==> src/rtl/alu_ctrl_8bit.sv <==
// alu_ctrl_8bit: valid/ready command front end around an 8-bit ALU, with an optional accumulator
//
// Ports:
//   clk, rst                    rising-edge clock, synchronous active-high reset
//   cmd_valid / cmd_ready       command handshake; cmd_ready is high only in IDLE
//   cmd_op, cmd_a, cmd_b,       opcode (opaque to the controller), signed operands,
//   cmd_cin, cmd_use_acc        carry-in, take operand A from the accumulator
//   rsp_valid / rsp_ready       response handshake
//   rsp_x, rsp_cout, rsp_ov,    registered ALU result and flags
//   rsp_zero
//   acc_q                       accumulator value (8'h00 when the accumulator is not built)
//
// Build option: define ALU_CTRL_ACC_EN to include the accumulator register.
//
// ALU opcodes (ALU_cont): 0000 AND, 0001 OR, 0011 XOR, 1100 NOR,
//   0010 ADD  X = A + B + Cin
//   0110 SUB  X = A - B - Cin, Cout = no borrow
//   0111 SLT  X = (A < B) signed
//   others    X = 0
module alu_ctrl_8bit (
    input  logic       clk,
    input  logic       rst,
    input  logic       cmd_valid,
    output logic       cmd_ready,
    input  logic [3:0] cmd_op,
    input  logic [7:0] cmd_a,
    input  logic [7:0] cmd_b,
    input  logic       cmd_cin,
    input  logic       cmd_use_acc,
    output logic       rsp_valid,
    input  logic       rsp_ready,
    output logic [7:0] rsp_x,
    output logic       rsp_cout,
    output logic       rsp_ov,
    output logic       rsp_zero,
    output logic [7:0] acc_q
);
    localparam logic [1:0] IDLE = 2'd0;
    localparam logic [1:0] EXEC = 2'd1;
    localparam logic [1:0] RESP = 2'd2;

    logic [1:0] state;
    logic       settle;
    logic [3:0] op_q;
    logic [7:0] a_q, b_q, alu_a, x;
    logic       cin_q, cout, ov, zero;
    logic [8:0] sum;
    logic       capture;

    assign cmd_ready = state == IDLE;
    assign rsp_valid = state == RESP;
    // EXEC spans two cycles: the first lets the registered operands settle
    // through the ALU, the second captures the result.
    assign capture   = state == EXEC && settle;

`ifdef ALU_CTRL_ACC_EN
    logic [7:0] acc;
    logic       use_acc_q;
    assign alu_a = use_acc_q ? acc : a_q;
    assign acc_q = acc;
    always_ff @(posedge clk) begin
        if (rst) begin
            acc       <= '0;
            use_acc_q <= 1'b0;
        end else begin
            if (cmd_valid && cmd_ready)
                use_acc_q <= cmd_use_acc;
            if (capture)
                acc <= x;
        end
    end
`else
    logic use_acc_unused;
    assign use_acc_unused = cmd_use_acc;
    assign alu_a = a_q;
    assign acc_q = 8'h00;
`endif

    always_comb begin
        sum  = '0;
        x    = '0;
        cout = 1'b0;
        ov   = 1'b0;
        case (op_q)
            4'b0000: x = alu_a & b_q;
            4'b0001: x = alu_a | b_q;
            4'b0011: x = alu_a ^ b_q;
            4'b1100: x = ~(alu_a | b_q);
            4'b0010: begin
                sum  = {1'b0, alu_a} + {1'b0, b_q} + {8'b0, cin_q};
                x    = sum[7:0];
                cout = sum[8];
                ov   = (alu_a[7] == b_q[7]) && (x[7] != alu_a[7]);
            end
            4'b0110: begin
                // A - B - Cin as A + ~B + ~Cin; carry out means no borrow
                sum  = {1'b0, alu_a} + {1'b0, ~b_q} + {8'b0, ~cin_q};
                x    = sum[7:0];
                cout = sum[8];
                ov   = (alu_a[7] != b_q[7]) && (x[7] != alu_a[7]);
            end
            4'b0111: x = {7'b0, $signed(alu_a) < $signed(b_q)};
            default: x = '0;
        endcase
        zero = x == 8'h00;
    end

    always_ff @(posedge clk) begin
        if (rst) begin
            state    <= IDLE;
            settle   <= 1'b0;
            op_q     <= '0;
            a_q      <= '0;
            b_q      <= '0;
            cin_q    <= 1'b0;
            rsp_x    <= '0;
            rsp_cout <= 1'b0;
            rsp_ov   <= 1'b0;
            rsp_zero <= 1'b0;
        end else begin
            case (state)
                IDLE: if (cmd_valid) begin
                    op_q   <= cmd_op;
                    a_q    <= cmd_a;
                    b_q    <= cmd_b;
                    cin_q  <= cmd_cin;
                    settle <= 1'b0;
                    state  <= EXEC;
                end
                EXEC: if (!settle) begin
                    settle <= 1'b1;
                end else begin
                    rsp_x    <= x;
                    rsp_cout <= cout;
                    rsp_ov   <= ov;
                    rsp_zero <= zero;
                    state    <= RESP;
                end
                RESP: if (rsp_ready) state <= IDLE;
                default: state <= IDLE;
            endcase
        end
    end
endmodule

==> config.mk <==
export PLATFORM = ihp-sg13g2
export DESIGN_NAME = alu_ctrl_8bit
export DESIGN_NICKNAME = d
export VERILOG_FILES = /design/src/rtl/alu_ctrl_8bit.sv
export SDC_FILE = /design/constraint.sdc
export NUM_CORES = 1
export LEC_CHECK = 0
export ABC_AREA = 1
export BUFFER_PORTS_ARGS = -buffer_cell sg13g2_buf_2
export CELL_PAD_IN_SITES_DETAIL_PLACEMENT = 1
export CELL_PAD_IN_SITES_GLOBAL_PLACEMENT = 1
export CORE_UTILIZATION = 44
export CTS_BUF_LIST = sg13g2_buf_8
export DETAILED_ROUTE_END_ITERATION = 6
export GPL_TIMING_DRIVEN = 0
export PLACE_DENSITY_LB_ADDON = 0.12
export SLEW_MARGIN = 20
export SYNTH_ARGS = -nofsm -noshare
export SYNTH_HDL_FRONTEND = slang
export SYNTH_SLANG_ARGS = --single-unit
==> constraint.sdc <==
create_clock -name clk -period 1.6 [get_ports clk]
set_input_delay 0.32 -clock clk [delete_from_list [all_inputs] [get_ports clk]]
set_output_delay 0.32 -clock clk [all_outputs]
set_load 0.05 [all_outputs]
* Word level (Yosys, flattened, before mapping) *
Index checks and enable logic that the tools add are counted.

cells by class
  eq/ne operators = 15
  reductions and logical operators = 10
  order comparisons = 1
  mux-type cells = 9
  bitwise logic cells = 6
  add/subtract/negate cells = 4

operators by type and width
  operator            count
  $pmux 8 s7          1
  $add 8x8->9         2
  $add 9x1->9         2
  $not 8->8           2
  $and 8x8->8         1
  $eq 4x2->1 const B  2
  $eq 4x3->1 const B  2
  $logic_not 8->1     1
  $lt 8x8->1          1
  $or 8x8->8          1
  $xor 8x8->8         1
  $mux 2              3
  $pmux 1 s2          3
  $pmux 2 s3          1
  $reduce_and 2->1    3
  $eq 4x1->1 const B  1
  $eq 4x4->1 const B  1
  $logic_not 4->1     1
  $ne 2x2->1 const B  2
  $ne 1x1->1          3
  $reduce_and 3->1    1
  $eq 2x1->1 const B  1
  $eq 2x2->1 const B  1
  $logic_and 1x1->1   2
  6 further kinds     6

storage, ports and cells
  word-level logic and storage cells = 55
  flip-flop bits (word level) = 35

* Depth between registers and ports, before layout *
Gate-level depths: netlist of run 1.

  depth after elaboration = 6
  mapped depth = 20
  mapped depth without buffers = 20

* Worst setup path before layout of run 1 *
No wires, ideal clock.

  path kind = register -> register
  from = register a_q[0]
  to = register rsp_zero
  arrival time = 1.261 ns
  setup slack = 0.218 ns
  library setup time = 0.121 ns
  cell stages (with the launch flop) = 20
  path buffers = 0
  clock period less this slack = 1.382 ns
  required time = 1.479 ns
  cells stage by stage = dfrbpq_1 xor2_1 nand2_2 nand2_2 nand2_2 nand2_2 nand2_2 nand2_2 nand2_2 nand2_2 nand2_2 nand2_2 nand2_2 nand2_1 nor2_1 nor2_2 nand2_1 nor3_2 nand2_2 a21oi_2

between the ends
  word-level cells in the longest chain between the ends = 4

RTL lines
  what                                       RTL line  text
  start, declared                            45        logic [7:0] a_q, b_q, alu_a, x;
  start signal, assigned                     124       a_q <= cmd_a;
  $add 8x8->9, or another cell as far along  97        sum = {1'b0, alu_a} + {1'b0, ~b_q} + {8'b0, ~cin_q};
  $add 9x1->9, or another cell as far along  97
  $pmux 8 s7 *                               84        case (op_q)
  $logic_not 8->1 *                          105       zero = x == 8'h00;
  end signal, assigned                       136       rsp_zero <= zero;
  end, declared                              35        output logic rsp_zero,

Mark *: on every way between the ends. The rest lies on a longest branch, timed or not.
A chain may end at the register's enable or synchronous reset.

* Worst setup path in the final report of run 1 *
  from = register b_q[6]
  to = register rsp_zero

between the ends
  word-level cells in the longest chain between the ends = 5

RTL lines
  what                    RTL line  text
  start, declared         45
  start signal, assigned  125       b_q <= cmd_b;
  $not 8->8               97
  $add 8x8->9             97
  $add 9x1->9             97
  $pmux 8 s7 *            84
  $logic_not 8->1 *       105

Marked as above.

==> impl_metrics.toml, run 1 <==
[run_status]
status = "finished with violations"
violations = "negative setup slack"

[grt]
grt_pass1_vias = 2726
grt_pass1_wl_mm = 17.5
grt_max_degree = 9
metal3_usage_pct = 12.7
grtUsagemetal2_pct = 23.5
top_usage_layer = "Metal2"
metal4_usage_pct = 0
grtUsageTotal_pct = 8.73
grt_overflow = 0
antenna_found_initial = 0

[timing]
fin_crit_ns = 1.63
worst_slew_pin_slew_ns = 0.383
slew_headroom_pct = 84.7
rsz0062_at_grt = "true"
setup_slack_ns = -0.0327
setup_viol = 1
skew_ns = 0.00232
hold_viol_final = 0
drv_slew = 0
finalCritPeriodShare_pct = 102
fin_setup_tns_ns = -0.0327
drv_fanout = 0
max_freq_ghz = 0.612

[routing]
wirelength_mm = 11.4
routedWlPerCell_um = 23.3
drt_iter0_markers = 158
wl_metal2_mm = 6.71
drt_pass1_iterations = 4
drc_errors = 0
metal4_wirelength_um = 224
vias_per_cell = 5.43
drtAntennaViolNets = 0
wl_metal3_mm = 4.48
vias = 2655

[placement]
gp_congestion = 0.465
dpl.hpwl_mm = 8.47
port_buffers = 37
place_area_sq_um = 5130

[floorplan]
die_x_um = 135
chipHeight_um = 135
tap_cells = 0
start_util_pct = 45.1
rows = 26
ios = 47
core_area_sq_um = 9810
dieArea_sq_um = 18300

[clock_tree]
insertion_delay_ns = 0.17
hold_buffers = 0
clk_path_buf_depth = 2
cts_tree = "built"
clockRootBuffer = "buf_8"
htree_levels = 3
cts.clk_slew.worst_paths_ns = 0.03
cts.sinks = 35
cts_inserted_buffers = 9

[critical_path]
r2r_slack_ns = -0.03
slowest_stage = "dfrbpq_2"
worstSetupStartpointType = "register"
crit_required_ns = 1.65
endpoint_kind = "register"
arrival_ns = 1.68
critPathMaxStageDelay_ns = 0.21
critPathKind = "reg -> reg"
path_cells = "nor2_2 -> inv_2 -> nand2_2 -> nand3_1 -> buf_2 -> nor2_2 -> nand2_1 -> nand2_1 -> nand2_1 -> nand2_1 -> nand2b_2 -> nor2_2 -> nand2_2 -> nor3_2 -> nand2_2 -> nor3_2 -> nand2_2 -> a21oi_2"
cp_max_fo = 6

[synth]
yosysWarnings = 1
synthCells = 356
synth_top_area_share_pct = 38.7
ys_ff_latch = 35
synth_area_leaders = "dfrbpq_1 39%, o21ai_1 8.6%, a21oi_1 8.0%"
ys_seq_area_share_pct = 38.7
avgSynthCellArea_sq_um = 12.4
synth_cell_types = 30
syn_area_sq_um = 4430
synth_top_cell_by_area = "dfrbpq_1"

[final_layout]
layout_common_cells = "53 x buf_1, 44 x inv_1, 42 x o21ai_1"
n_fill_cell = 767
nets = 512
final_common_cell = "buf_1"
area_growth_pct = 29.5
design_area_sq_um = 5730
antenna_cells = 0
drive_gt1_share_pct = 26.8

[pwr]
total_power_w = 0.00251
power_density_nw_per_um2 = 437
ir_drop_uv = 5510
power.static_leakage_nw = 224

[worst_hold_path]
hp-class = "in -> reg"

[flow_run]
drv_cap = 0
## worst paths after layout
| path | from | to | cells after the start |
|---|---|---|---|
| worst max-delay path | b_q[6]$_SDFFE_PP0P_ | rsp_zero$_SDFFE_PP0P_ | 18 |
| worst min-delay path | rst | rsp_zero$_SDFFE_PP0P_ | 2 |
| worst min register to register | rsp_zero$_SDFFE_PP0P_ | rsp_zero$_SDFFE_PP0P_ | 2 |
| worst max register to register | b_q[6]$_SDFFE_PP0P_ | rsp_zero$_SDFFE_PP0P_ | 18 |
## synth_stat cells
cell type  number
a21oi_2         1
nor2b_2         2
nor4_1          2
inv_4           1
nor2b_1         4
nand4_1         1
inv_1          43
and3_1          1
a22oi_1         5
dfrbpq_1       35
nand3_1        23
nor3_1          5
xor2_1          1
nand2b_1        5
tielo           1
nor3_2          2
o21ai_1        42
nor2_2          8
nand2_2        24
nor2_1         35
tiehi           1
nand2b_2        1
a21oi_1        39
xnor2_1         1
a21o_1          1
buf_1          16
inv_2           7
nand2_1        44
a221oi_1        4
and2_1          1
## worst max-delay path, delay by kind of cell (launching register included)
| family | cells | cell delay [ns] |
|---|---|---|
| flops | 1 | 0.21 |
| compound gates | 1 | 0.07 |
| buf+inv | 2 | 0.18 |
| simple gates | 15 | 1.06 |
## metrics by stage
step	hold WS, ns	util [%]	setup slack [ns]	std cells
2_1_floorplan	0.281	-	0.218	397
3_3_place_gp	0.293	51.6	-0.124	434
3_5_place_dp	0.308	52.3	-0.141	443
4_1_cts	0.307	55.8	0.00132	463
5_1_grt	0.312	58.4	-0.191	489
6_report	0.309	58.4	-0.0327	489
## logic make-up (layout without fill, tap and decap cells)
logic type	after synthesis	in the layout	share of synthesized area, %
buffers and inverters	67	159	9.30
other	2	43	0.328
AO/OA/AOI/OAI	92	92	19.7
flip-flops	35	35	38.7
XOR/XNOR	2	2	0.655
AND/OR/NAND/NOR	158	158	31.3
## state kept, by name, indices dropped and copies added (netlist names), 2 cells and up
register and count:
b_q 8, a_q 8, rsp_x 8, state 2, op_q 4
## metal layers
layer | vias up | share of wire (%)
Metal2 | 1205 | 59
Metal1 | 1410 | -
Metal5 | - | 0
Metal4 | 0 | 2.0
Metal3 | 40 | 39
## final cells by class
class / instances / area, sq um / share of cell area [%]
Sequential cell: 35 / 1730 / 30.1
Tie cell: 43 / 312 / 5.44
Multi-Input combinational cell: 252 / 2400 / 41.8
Buffer: 16 / 116 / 2.03
Timing Repair Buffer: 78 / 640 / 11.2
Clock inverter: 5 / 27.2 / 0.475
Clock buffer: 9 / 212 / 3.70
Inverter: 51 / 303 / 5.28
## timing repair
action | in CTS | in global routing
resized for setup | 18 | 20
endpoints found under the setup margin | 4 | 5
setup buffers | 6 | 26
pin swaps | 6 | 16
## power breakdown
part / total (W) / switching (W) / internal, W
Clock: 0.000681 / 0.000259 / 0.000422
Sequential: 0.00130 / 0.0000367 / 0.00126
Combinational: 0.000525 / 0.000345 / 0.000180
Note: power is estimated with default switching activity, not from simulation.
==> run 2, diff against run 1 <==
Settings changed: SKIP_LAST_GASP from default to 1.
==> impl_metrics.toml, run 2 (same netlist as run 1, synthesis figures left out) <==
[run_status]
status = "finished with violations"
violations = "negative setup slack"

[grt]
grt_pass1_wl_mm = 17.5
top_usage_layer = "Metal2"
grt_max_degree = 9
grtUsageTotal_pct = 8.73
grtUsagemetal2_pct = 23.5
metal4_usage_pct = 0
antenna_found_initial = 0
metal3_usage_pct = 12.7
grt_overflow = 0
grt_pass1_vias = 2726

[timing]
hold_viol_final = 0
drv_slew = 0
skew_ns = 0.00206
finalCritPeriodShare_pct = 103
setup_viol = 1
setup_slack_ns = -0.0469
fin_setup_tns_ns = -0.0469
fin_crit_ns = 1.65
worst_slew_pin_slew_ns = 0.369
max_freq_ghz = 0.607
rsz0062_at_grt = "true"
slew_headroom_pct = 85.3
drv_fanout = 0

[critical_path]
endpoint_kind = "register"
arrival_ns = 1.70
worst-path-buf-inv = 1
slowest_stage = "dfrbpq_2"
path_cells = "buf_2 -> nor2_2 -> o21ai_1 -> nand2b_1 -> nand2_2 -> nand2_2 -> nand2_2 -> nand2_2 -> nand2_2 -> nand2_2 -> nand2_2 -> nand2_2 -> nand3_1 -> nand2_1 -> nor2_2 -> nand2_2 -> nor3_2 -> nand2_2 -> a21oi_2"
cp_max_fo = 4
crit_required_ns = 1.65
critPathMaxStageDelay_ns = 0.21
crit_family = "simple AND/OR/NAND/NOR gates"
crit_top_cell = "nand2_2"
worstSetupStartpointType = "register"
critPathKind = "reg -> reg"
r2r_slack_ns = -0.05
rr_startpoint = "a_q[0]$_SDFFE_PP0P_"
cp-startpoint = "a_q[0]$_SDFFE_PP0P_"

[floorplan]
chipHeight_um = 135
ios = 47
core_area_sq_um = 9810
dieArea_sq_um = 18300
start_util_pct = 45.1
tap_cells = 0
die_x_um = 135
rows = 26

[final_layout]
drive_gt1_share_pct = 26.2
antenna_cells = 0
area_growth_pct = 29.3
top_regs = "a_q x8, b_q x8, rsp_x x8"
layout_common_cells = "53 x buf_1, 44 x inv_1, 42 x o21ai_1"
nets = 512
final_core_util_pct = 58.3
final_common_cell = "buf_1"

[flow_run]
drv_cap = 0

[routing]
metal4_wirelength_um = 171
vias = 2646
routedWlPerCell_um = 23.2
wl_metal2_mm = 6.73
drtAntennaViolNets = 0
drt_iter0_markers = 148
wirelength_mm = 11.3
wl_metal3_mm = 4.43
drc_errors = 0
drt_pass1_iterations = 4
vias_per_cell = 5.41

[clock_tree]
clockRootBuffer = "buf_8"
cts.clk_slew.worst_paths_ns = 0.03
cts_tree = "built"
hold_buffers = 0
cts.sinks = 35
cts_inserted_buffers = 9
htree_levels = 3
clk_path_buf_depth = 2
insertion_delay_ns = 0.17

[pwr]
power.static_leakage_nw = 224
ir_drop_uv = 5510
power_density_nw_per_um2 = 438

[worst_hold_path]
min_from = "rst"
hp-class = "in -> reg"

[placement]
port_buffers = 37
gp_congestion = 0.465
dpl.hpwl_mm = 8.47
dpl_worst_slack_ns = -0.141
## run 2: power by group
group          internal, W  total (W)  switching, W
logic             0.000179   0.000523      0.000344
clock network     0.000422   0.000682      0.000260
registers          0.00126    0.00130     0.0000363
## run 2: worst paths after layout
path | endpoint | cells past startpoint
setup / recovery | rsp_zero$_SDFFE_PP0P_ | 19
hold reg to reg | rsp_zero$_SDFFE_PP0P_ | 2
hold / removal | rsp_zero$_SDFFE_PP0P_ | 2
setup reg to reg | rsp_zero$_SDFFE_PP0P_ | 19
## run 2: final cells by class
| class | count | area [sq um] |
|---|---|---|
| Inverter | 51 | 303 |
| Tie cell | 43 | 312 |
| Fill cell | 770 | 4090 |
| Multi-Input combinational cell | 252 | 2390 |
| Clock buffer | 9 | 212 |
| Clock inverter | 5 | 27.2 |
| Timing Repair Buffer | 78 | 640 |
| Sequential cell | 35 | 1730 |
| Buffer | 16 | 116 |
## run 2: per-layer routing
| metal | vias up | part of all wire (%) |
|---|---|---|
| Metal5 | - | 0 |
| Metal3 | 26 | 39 |
| Metal1 | 1415 | - |
| Metal2 | 1205 | 59 |
| Metal4 | 0 | 1.5 |
## run 2: through the flow
step / instance area [sq um] / instances / total power, W / hold WS [ns]
5_1_grt: 5720 / 489 / 0.00263 / 0.312
6_report: 5720 / 489 / 0.00250 / 0.308
4_1_cts: 5480 / 463 / 0.00247 / 0.307
3_5_place_dp: 5130 / 443 / 0.00176 / 0.308
3_3_place_gp: 5060 / 434 / 0.00173 / 0.293
2_1_floorplan: 4730 / 397 / 0.00162 / 0.281
## run 2: what timing repair did
item / in CTS / in global routing
resized for setup: 18 / 17
pin swaps: 6 / 16
setup buffers: 6 / 26
setup endpoints to repair: 4 / 5
==> run 3, diff against run 2 <==
Settings changed: BUFFER_PORTS_ARGS -buffer_cell sg13g2_buf_2 to -buffer_cell sg13g2_buf_4, CORE_UTILIZATION 44 to 39.
==> impl_metrics.toml, run 3 (same netlist as run 1, synthesis figures left out) <==
[run_status]
status = "finished with violations"
violations = "negative setup slack"

[floorplan]
dieArea_sq_um = 20000
die_x_um = 142
rows = 27
core_area_sq_um = 10800
start_util_pct = 40.9
chipHeight_um = 142
tap_cells = 0
ios = 47

[final_layout]
final_cell_count_no_fill = 508
nets = 531
final_common_cell = "buf_1"
antenna_cells = 0
drive_gt1_share_pct = 27.0
final_core_util_pct = 56.6
area_growth_pct = 38.3
top_regs = "a_q x8, b_q x8, rsp_x x8"
layout_common_cells = "71 x buf_1, 43 x inv_1, 42 x o21ai_1"

[grt]
grt_max_degree = 9
grt_pass1_wl_mm = 17.8
grtUsageTotal_pct = 8.04
grt_overflow = 0
grt_pass1_vias = 2766
antenna_found_initial = 0

[timing]
worst_slew_pin_slew_ns = 0.321
finalCritPeriodShare_pct = 105
skew_ns = 0.00362
fin_setup_tns_ns = -0.0965
slew_headroom_pct = 87.2
max_freq_ghz = 0.593
setup_slack_ns = -0.0866
setup_viol = 2
rsz0062_at_grt = "true"
drv_fanout = 0
fin_crit_ns = 1.69
drv_slew = 0
hold_viol_final = 0

[critical_path]
r2r-end = "rsp_zero$_SDFFE_PP0P_"
critPathKind = "reg -> reg"
r2r_cells = 18
crit_required_ns = 1.65
endpoint_kind = "register"
rr_startpoint = "a_q[6]$_SDFFE_PP0P_"
r2r_slack_ns = -0.09
worstSetupStartpointType = "register"
arrival_ns = 1.74
cp_max_fo = 6

[pwr]
power.static_leakage_nw = 270
power_density_nw_per_um2 = 422
ir_drop_uv = 3480

[placement]
dpl.hpwl_mm = 8.59
port_buffers = 37
gp_congestion = 0.465
placed_cells = 443

[clock_tree]
cts.clk_slew.worst_paths_ns = 0.03
cts_inserted_buffers = 9
cts_tree = "built"
cts.sinks = 35
insertion_delay_ns = 0.17
clockRootBuffer = "buf_8"
htree_levels = 3
clk_path_buf_depth = 2

[routing]
drtAntennaViolNets = 0
drc_errors = 0
vias_per_cell = 5.40
routedWlPerCell_um = 24.0
drt_pass1_iterations = 4
drt_iter0_markers = 170
vias = 2743
wirelength_mm = 12.2

[worst_hold_path]
hp-class = "in -> reg"
worstHoldEndpoint = "rsp_zero$_SDFFE_PP0P_"
whs_path_depth = 2
min_from = "rst"

[flow_run]
drv_cap = 0
[run 3: changes by cell type in the layout (fill, tap and decap cells not counted), sizes merged]
cell	before	now
buf	103	122
[run 3: worst max-delay path, stage by stage (launching register included)]
cell and delay (ns):
dfrbpq_2 0.20, nor2_2 0.09, inv_4 0.06, nand2_2 0.06
nand3_1 0.11, buf_4 0.11, nor2_1 0.09, nor3_2 0.07
nand2_1 0.04, nand2_1 0.07, nand2_1 0.08, nand2b_2 0.07
nor2_2 0.07, nand2_2 0.06, nor3_2 0.10, nand2_2 0.06
nor3_2 0.10, nand2_2 0.08, a21oi_2 0.06
[run 3: area by class of cell]
class                      instances  area, sq um
fill                             829         4700
tie                               43          312
multi-input combinational        252         2400
inverter                          51          316
buffer                            16          116
clock buffer                       9          212
sequential                        35         1730
timing repair buffer              97         1010
clock inverter                     5         27.2
[run 3: power breakdown]
part | total (W) | switching, W | internal [W]
logic | 0.000590 | 0.000368 | 0.000222
clock network | 0.000688 | 0.000266 | 0.000422
registers | 0.00130 | 0.0000392 | 0.00127
[run 3: timing repair]
item                                    CTS  global route
resized for setup                        31            15
hold buffers                              0             0
setup buffers                            20            31
pin swaps                                21            26
endpoints found under the setup margin    4             6
[run 3: through the flow]
step / setup WS (ns) / instance area (sq um) / hold slack, ns / power (W)
floorplan: 0.218 / 4730 / 0.281 / 0.00162
global placement: -0.116 / 5260 / 0.297 / 0.00175
detailed placement: -0.130 / 5330 / 0.299 / 0.00178
CTS: 0.000214 / 5840 / 0.287 / 0.00252
global route: -0.172 / 6130 / 0.286 / 0.00271
finish: -0.0866 / 6130 / 0.295 / 0.00258
[run 3: per-layer routing]
layer / GRT usage (%) / up-vias / part of all wire (%) / wire length [um]
Metal1: - / 1447 / - / -
Metal2: 22.1 / 1222 / 59 / 7170
Metal5: 0 / - / 0 / 0
Metal3: 11.2 / 74 / 37 / 4510
Metal4: 0.186 / 0 / 4.0 / 493
[run 3: worst max path at each step]
stage | end | startpoint | slack, ns
final | rsp_zero$_SDFFE_PP0P_ | a_q[6]$_SDFFE_PP0P_ | -0.09
after global routing | rsp_zero$_SDFFE_PP0P_ | a_q[6]$_SDFFE_PP0P_ | -0.17
after CTS | rsp_zero$_SDFFE_PP0P_ | a_q[0]$_SDFFE_PP0P_ | 0.0002
after detailed placement | rsp_zero$_SDFFE_PP0P_ | op_q[1]$_SDFFE_PP0P_ | -0.13
after global placement | rsp_zero$_SDFFE_PP0P_ | op_q[2]$_SDFFE_PP0P_ | -0.12
after floorplan | rsp_zero$_SDFFE_PP0P_ | a_q[0]$_SDFFE_PP0P_ | 0.22
